--- src/rtl/add_sched_pkg.sv ---
`default_nettype none
// +--------------------------------------------------------------------------+
// | add_sched_pkg                                                            |
// | Shared op and state encodings for the add-unit scheduler.                |
// | Rev 1.0                                                                  |
// +--------------------------------------------------------------------------+
package add_sched_pkg;

  localparam logic [2:0] OP_ADD = 3'd0;
  localparam logic [2:0] OP_SUB = 3'd1;

  typedef enum logic [1:0] {
    IDLE  = 2'd0,
    ISSUE = 2'd1,
    BUSY  = 2'd2,
    DONE  = 2'd3
  } sched_state_t;

endpackage
`default_nettype wire

--- src/rtl/add_unit_scheduler_rr_arbiter.sv ---
`default_nettype none
// +--------------------------------------------------------------------------+
// | rr_arbiter                                                               |
// | Combinational round-robin: first request at or after ptr, cyclically.    |
// | Rev 1.0                                                                  |
// +--------------------------------------------------------------------------+
module rr_arbiter
  import add_sched_pkg::*;
#(
  parameter int NREQ = 4
) (
  input  logic [NREQ-1:0]         req,
  input  logic [$clog2(NREQ)-1:0] ptr,
  output logic [NREQ-1:0]         grant,
  output logic [$clog2(NREQ)-1:0] grant_idx,
  output logic                    any
);

  localparam int IDX_W = $clog2(NREQ);

  // One extra bit so ptr + offset can exceed NREQ-1 before wrapping.
  logic [IDX_W:0] w_pos;

  assign any = |req;

  always_comb begin
    grant     = '0;
    grant_idx = '0;
    w_pos     = '0;
    for (int i = 0; i < NREQ; i++) begin
      w_pos = {1'b0, ptr} + (IDX_W+1)'(i);
      if (w_pos >= (IDX_W+1)'(NREQ)) begin
        w_pos = w_pos - (IDX_W+1)'(NREQ);
      end
      if ((grant == '0) && req[w_pos[IDX_W-1:0]]) begin
        grant[w_pos[IDX_W-1:0]] = 1'b1;
        grant_idx               = w_pos[IDX_W-1:0];
      end
    end
  end

endmodule
`default_nettype wire

--- src/rtl/add_unit_scheduler.sv ---
`default_nettype none
// +--------------------------------------------------------------------------+
// | add_unit_scheduler                                                       |
// | Round-robin sharing of one multi-cycle add/sub unit, with watchdog.      |
// | Rev 1.0                                                                  |
// +--------------------------------------------------------------------------+
module add_unit_scheduler
  import add_sched_pkg::*;
#(
  parameter int NREQ     = 4,
  parameter int DATA_W   = 32,
  parameter int TAG_W    = 4,
  parameter int MAX_WAIT = 8
) (
  input  logic                     clk,
  input  logic                     rst_n,
  input  logic [NREQ-1:0]          req_valid,
  output logic [NREQ-1:0]          req_ready,
  input  logic [NREQ*3-1:0]        req_op,
  input  logic [NREQ*DATA_W-1:0]   req_a,
  input  logic [NREQ*DATA_W-1:0]   req_b,
  input  logic [NREQ*TAG_W-1:0]    req_tag,
  output logic                     unit_start,
  output logic [2:0]               unit_op,
  output logic [DATA_W-1:0]        unit_a,
  output logic [DATA_W-1:0]        unit_b,
  input  logic                     unit_valid,
  input  logic [DATA_W-1:0]        unit_result,
  output logic                     res_valid,
  input  logic                     res_ready,
  output logic [DATA_W-1:0]        res_data,
  output logic [TAG_W-1:0]         res_tag,
  output logic [$clog2(NREQ)-1:0]  res_src,
  output logic                     res_err,
  output logic                     busy,
  output logic                     err_timeout
);

  localparam int IDX_W = $clog2(NREQ);
  localparam int CNT_W = $clog2(MAX_WAIT + 1);
  localparam logic [CNT_W-1:0] C_MAX_WAIT = CNT_W'(MAX_WAIT);
  localparam logic [IDX_W-1:0] C_LAST_IDX = IDX_W'(NREQ - 1);

  sched_state_t r_state, w_state_next;

  logic [IDX_W-1:0]  r_ptr, r_src, w_grant_idx;
  logic [NREQ-1:0]   w_grant;
  logic              w_any, w_accept, w_timeout;
  logic [CNT_W-1:0]  r_cnt, w_cnt_inc;
  logic [2:0]        r_op;
  logic [DATA_W-1:0] r_a, r_b, r_res_data;
  logic [TAG_W-1:0]  r_tag;
  logic              r_res_err, r_err_timeout;

  logic [2:0]        w_op_arr  [NREQ];
  logic [DATA_W-1:0] w_a_arr   [NREQ];
  logic [DATA_W-1:0] w_b_arr   [NREQ];
  logic [TAG_W-1:0]  w_tag_arr [NREQ];

  for (genvar gi = 0; gi < NREQ; gi++) begin : g_unpack
    assign w_op_arr[gi]  = req_op[gi*3 +: 3];
    assign w_a_arr[gi]   = req_a[gi*DATA_W +: DATA_W];
    assign w_b_arr[gi]   = req_b[gi*DATA_W +: DATA_W];
    assign w_tag_arr[gi] = req_tag[gi*TAG_W +: TAG_W];
  end

  rr_arbiter #(.NREQ(NREQ)) u_arb (
    .req       (req_valid),
    .ptr       (r_ptr),
    .grant     (w_grant),
    .grant_idx (w_grant_idx),
    .any       (w_any)
  );

  // Reset is gated in so no handshake completes while rst_n is low.
  assign w_accept  = rst_n && (r_state == IDLE) && w_any;
  assign w_cnt_inc = r_cnt + 1'b1;
  assign w_timeout = (r_state == BUSY) && !unit_valid && (w_cnt_inc == C_MAX_WAIT);

  always_comb begin
    w_state_next = r_state;
    req_ready    = '0;
    case (r_state)
      IDLE: begin
        if (w_accept) begin
          req_ready    = w_grant;
          w_state_next = ISSUE;
        end
      end
      ISSUE:   w_state_next = BUSY;
      BUSY:    if (unit_valid || w_timeout) w_state_next = DONE;
      DONE:    if (res_ready) w_state_next = IDLE;
      default: w_state_next = IDLE;
    endcase
  end

  always_ff @(posedge clk) begin
    if (!rst_n) begin
      r_state       <= IDLE;
      r_ptr         <= '0;
      r_src         <= '0;
      r_cnt         <= '0;
      r_op          <= '0;
      r_a           <= '0;
      r_b           <= '0;
      r_tag         <= '0;
      r_res_data    <= '0;
      r_res_err     <= 1'b0;
      r_err_timeout <= 1'b0;
    end else begin
      r_state <= w_state_next;
      if (w_accept) begin
        r_op  <= w_op_arr[w_grant_idx];
        r_a   <= w_a_arr[w_grant_idx];
        r_b   <= w_b_arr[w_grant_idx];
        r_tag <= w_tag_arr[w_grant_idx];
        r_src <= w_grant_idx;
        r_ptr <= (w_grant_idx == C_LAST_IDX) ? '0 : w_grant_idx + 1'b1;
      end
      if (r_state == ISSUE) begin
        r_cnt <= '0;
      end else if (r_state == BUSY) begin
        r_cnt <= w_cnt_inc;
      end
      // A result arriving on the watchdog's last cycle still wins.
      if ((r_state == BUSY) && unit_valid) begin
        r_res_data <= unit_result;
        r_res_err  <= 1'b0;
      end else if (w_timeout) begin
        r_res_data    <= '0;
        r_res_err     <= 1'b1;
        r_err_timeout <= 1'b1;
      end
    end
  end

  assign unit_start  = (r_state == ISSUE);
  assign unit_op     = r_op;
  assign unit_a      = r_a;
  assign unit_b      = r_b;
  assign res_valid   = (r_state == DONE);
  assign res_data    = r_res_data;
  assign res_tag     = r_tag;
  assign res_src     = r_src;
  assign res_err     = r_res_err;
  assign busy        = (r_state != IDLE);
  assign err_timeout = r_err_timeout;

endmodule
`default_nettype wire

--- config.mk ---
export PLATFORM = asap7
export DESIGN_NAME = add_unit_scheduler
export DESIGN_NICKNAME = d
export VERILOG_FILES = /design/src/rtl/add_sched_pkg.sv /design/src/rtl/add_unit_scheduler_rr_arbiter.sv /design/src/rtl/add_unit_scheduler.sv
export SDC_FILE = /design/constraint.sdc
export NUM_CORES = 1
export LEC_CHECK = 0
export ABC_CLOCK_PERIOD_IN_PS = 460
export BUFFER_PORTS_ARGS = -buffer_cell BUFx2_ASAP7_75t_R
export CAP_MARGIN = 20
export CORE_ASPECT_RATIO = 1.1
export CORE_MARGIN = 1
export CORE_UTILIZATION = 45
export CORNER = TC
export CTS_CLUSTER_SIZE = 14
export DETAILED_ROUTE_END_ITERATION = 16
export PLACE_DENSITY = 0.78
export SLEW_MARGIN = 20
export SYNTH_ARGS = -nofsm -noshare
export SYNTH_HDL_FRONTEND = slang
export SYNTH_SLANG_ARGS = --single-unit
--- constraint.sdc ---
# times in ps, capacitances in fF
create_clock -name clk -period 460 [get_ports clk]
set_input_delay 23 -clock clk [delete_from_list [all_inputs] [get_ports clk]]
set_output_delay 23 -clock clk [all_outputs]
set_load 3 [all_outputs]
==> impl_metrics.tcl <==
set metrics [dict create \
    peakVddDrop_mv 3.66 \
    power_mw 1.35 \
    drc_errors 0 \
    cts.sinks 115 \
    cts_buffer_depth 2 \
    required_ps 437 \
    min_from "req_a[85]" \
    ant_nets 0 \
    cts_tree "built" \
    synth.most_common_cell "AO221x1" \
    ys_seq_elements 115 \
    wirelength_um 4260 \
    hold_viol_final 0 \
    fillers 1146 \
    min_period_ps 437 \
    grt_pass1_wl_um 6310 \
    ys_seq_area_share_pct 30.1 \
    p_per_area_nw_per_um2 8130 \
    r2r_cells 7 \
    clk_latency_ps 83 \
    overflow 0 \
    grt_pass1_vias 12000 \
    setup_violations 0 \
    yosys.area_share.simple_pct 14.4 \
    grt.total_usage_pct 15.8 \
    htreeDepth 4 \
    grt_max_degree 101 \
    syn_nets 1238 \
    yosys.area.top_type_share_pct 30.1 \
    synth_cell_types 25 \
    final_cells 1684 \
    reg2reg_setup_slack_ps 61 \
    cp.arrival_ps 414 \
    die_w_um 17.0 \
    worstHoldPathType "in2reg" \
    final_nets 1875 \
    yosys.area.top_type "DFFHQNx1" \
    finalCritPeriodShare_pct 95.0 \
    cts_inserted_buffers 17 \
    drt_iter0_markers 646 \
    place_area_um2 139 \
    drt_pre_antenna_iters 5 \
    yosys.area_share.xor_xnor_pct 0.431 \
    netlist_area_um2 112 \
    synthArstFlopShare_pct 0 \
    cts_root_buf "BUFx4" \
    io_buffers 437 \
    fin_tns_setup_ps 0 \
    max_slew_margin_pct 28.7 \
    die_y_um 18.5 \
    hold_path_depth 4 \
    ys.flop_type "DFFHQNx1" \
    syn_inst 914 \
    critical_path_class "reg2out" \
    multi_input_area_um2 62.9 \
    synthAdderAreaFrac_pct 0 \
    yosysWarnings 1 \
    run_status "finished clean" \
    worstPathMaxFanout 76 \
    placed_cells 1364 \
    drv_cap 0 \
    worst-slew-pin-transition_ps 228 \
    antennaDiodeCount 0 \
    p_leak_nw 145 \
    clock-skew-final_ps 4.83 \
    die-area_um2 315 \
    postLayoutCellArea_um2 166 \
    yosys-top-cells-count "131 x AO221x1, 119 x INVx1, 115 x BUFx2, 115 x DFFHQNx1, 112 x OA211x2" \
    slew_violations 0 \
    area_growth_syn_to_layout_pct 48.7 \
    ff_latch_area_um2 33.5 \
    min_to "unit_a[21]$_SDFFE_PN0P_" \
    drt-wirelength-per-cell_um 2.53 \
    start_util_pct 46.0 \
    place_hpwl_um 2710 \
    synth.avg_cell_area_um2 0.122 \
    fmax_ghz 2.29 \
    clk_pin_slew_ps 15 \
    gp_congestion 0.601 \
    core_um2 242 \
    vias_per_cell 7.75 \
    row_count 60 \
    synth_compound_area_share_pct 41.5 \
    start_kind "flip-flop" \
    rr_endpoint "unit_b[30]$_SDFFE_PN0P_" \
    rr_startpoint "r_ptr[0]$_SDFFE_PN0P_" \
    drive_above_1_share_pct 64.1 \
    cp-end-kind "output pin" \
    synthTopCellsByArea "DFFHQNx1 30%, AO221x1 17%, OA211x2 12%" \
    ioPinCount 438 \
    rsz0062_at_grt "no" \
    synth_comb_area_leader "compound AO/OA/AOI/OAI gates" \
    holdWs_ps 3.68 \
    vias 13000 \
]
## cell usage in the layout, fill, tap and decap left out, types with 2 or more instances in the layout
| master | instances |
|---|---|
| INVx5 | 7 |
| OAI21x1 | 4 |
| OA21x2 | 7 |
| NAND2x1 | 5 |
| AND3x1 | 69 |
| INVx1 | 119 |
| AO32x1 | 92 |
| AO221x1 | 130 |
| BUFx10 | 19 |
| OR2x2 | 2 |
| BUFx2 | 726 |
| AO21x1 | 18 |
| OA211x2 | 112 |
| BUFx3 | 15 |
| CKINVDCx5p33 | 2 |
| XOR2x2 | 2 |
| OR3x1 | 3 |
| DFFHQNx1 | 115 |
| AOI221x1 | 2 |
| NOR2x1 | 2 |
| BUFx6f | 4 |
| AND2x2 | 100 |
## routing by layer
metal	wire length, um	part of all wire (%)	GRT usage, %	vias to the layer above
M1	-	-	-	4788
M2	1140	27	32.1	6384
M3	1860	44	28.9	1579
M4	874	21	8.75	294
M5	386	9.1	8.50	2
M6	0	0	0	0
M7	0	0	0	-
## cell type report
class,count,area share [%]
Multi-Input combinational cell,554,37.9
Timing Repair Buffer,744,33.0
Sequential cell,115,20.2
Inverter,119,3.14
Clock buffer,22,2.71
Tap cell,120,2.11
Clock inverter,10,0.862
## worst max path at each step
stage,start,end,slack [ps],cells after the start
after floorplan,r_ptr[1]$_SDFFE_PN0P_,unit_a[26]$_SDFFE_PN0P_,155,7
after global placement,r_state[1]$_SDFFE_PN0P_,res_data[5]$_SDFFE_PN0P_,109,5
after detailed placement,r_state[1]$_SDFFE_PN0P_,res_data[5]$_SDFFE_PN0P_,108,5
after CTS,r_state[0]$_SDFFE_PN0P_,req_ready[3],34,6
after global routing,r_state[0]$_SDFFE_PN0P_,req_ready[3],13,6
final,r_state[0]$_SDFFE_PN0P_,req_ready[3],23,6
## registers in the layout, indices dropped and copies added (netlist names)
signal	cells
res_data	32
unit_a	32
unit_b	32
r_cnt	4
res_tag	4
unit_op	3
r_ptr	2
r_state	2
res_src	2
err_timeout	1
res_err	1
## where the power goes
group          internal (mW)  leakage (nW)  total (mW)  switching (mW)
Combinational          0.296           111       0.580           0.284
Sequential             0.388          25.9       0.406          0.0173
Clock                  0.216          7.99       0.363           0.147
Total                  0.900           145        1.35           0.448
## per-stage QoR
step | setup WS (ps) | util, %
detailed placement | 108 | 57.3
CTS | 33.7 | 68.2
finish | 23.0 | 68.4
global route | 12.5 | 68.4
floorplan | 155 | -
global placement | 109 | 57.3
## logic make-up (layout without fill, tap and decap cells)
family,after synthesis,in the layout
AO/OA/AOI/OAI,368,368
buffers and inverters,245,895
AND/OR/NAND/NOR,183,183
flip-flops,115,115
XOR/XNOR,3,3
## critical path, cell delays in order (launching register included)
cell      delay (ps)
DFFHQNx1          81
AND3x1            42
AND2x4            23
BUFx3             74
AND2x2            46
AND2x2            21
BUFx2             23
## timing repair
action	4_1_cts	5_1_grt
gates resized for setup	0	0
setup buffers	0	0
endpoints found under the hold margin	104	4
hold buffers	280	8
Note: power is estimated with default switching activity, not from simulation.
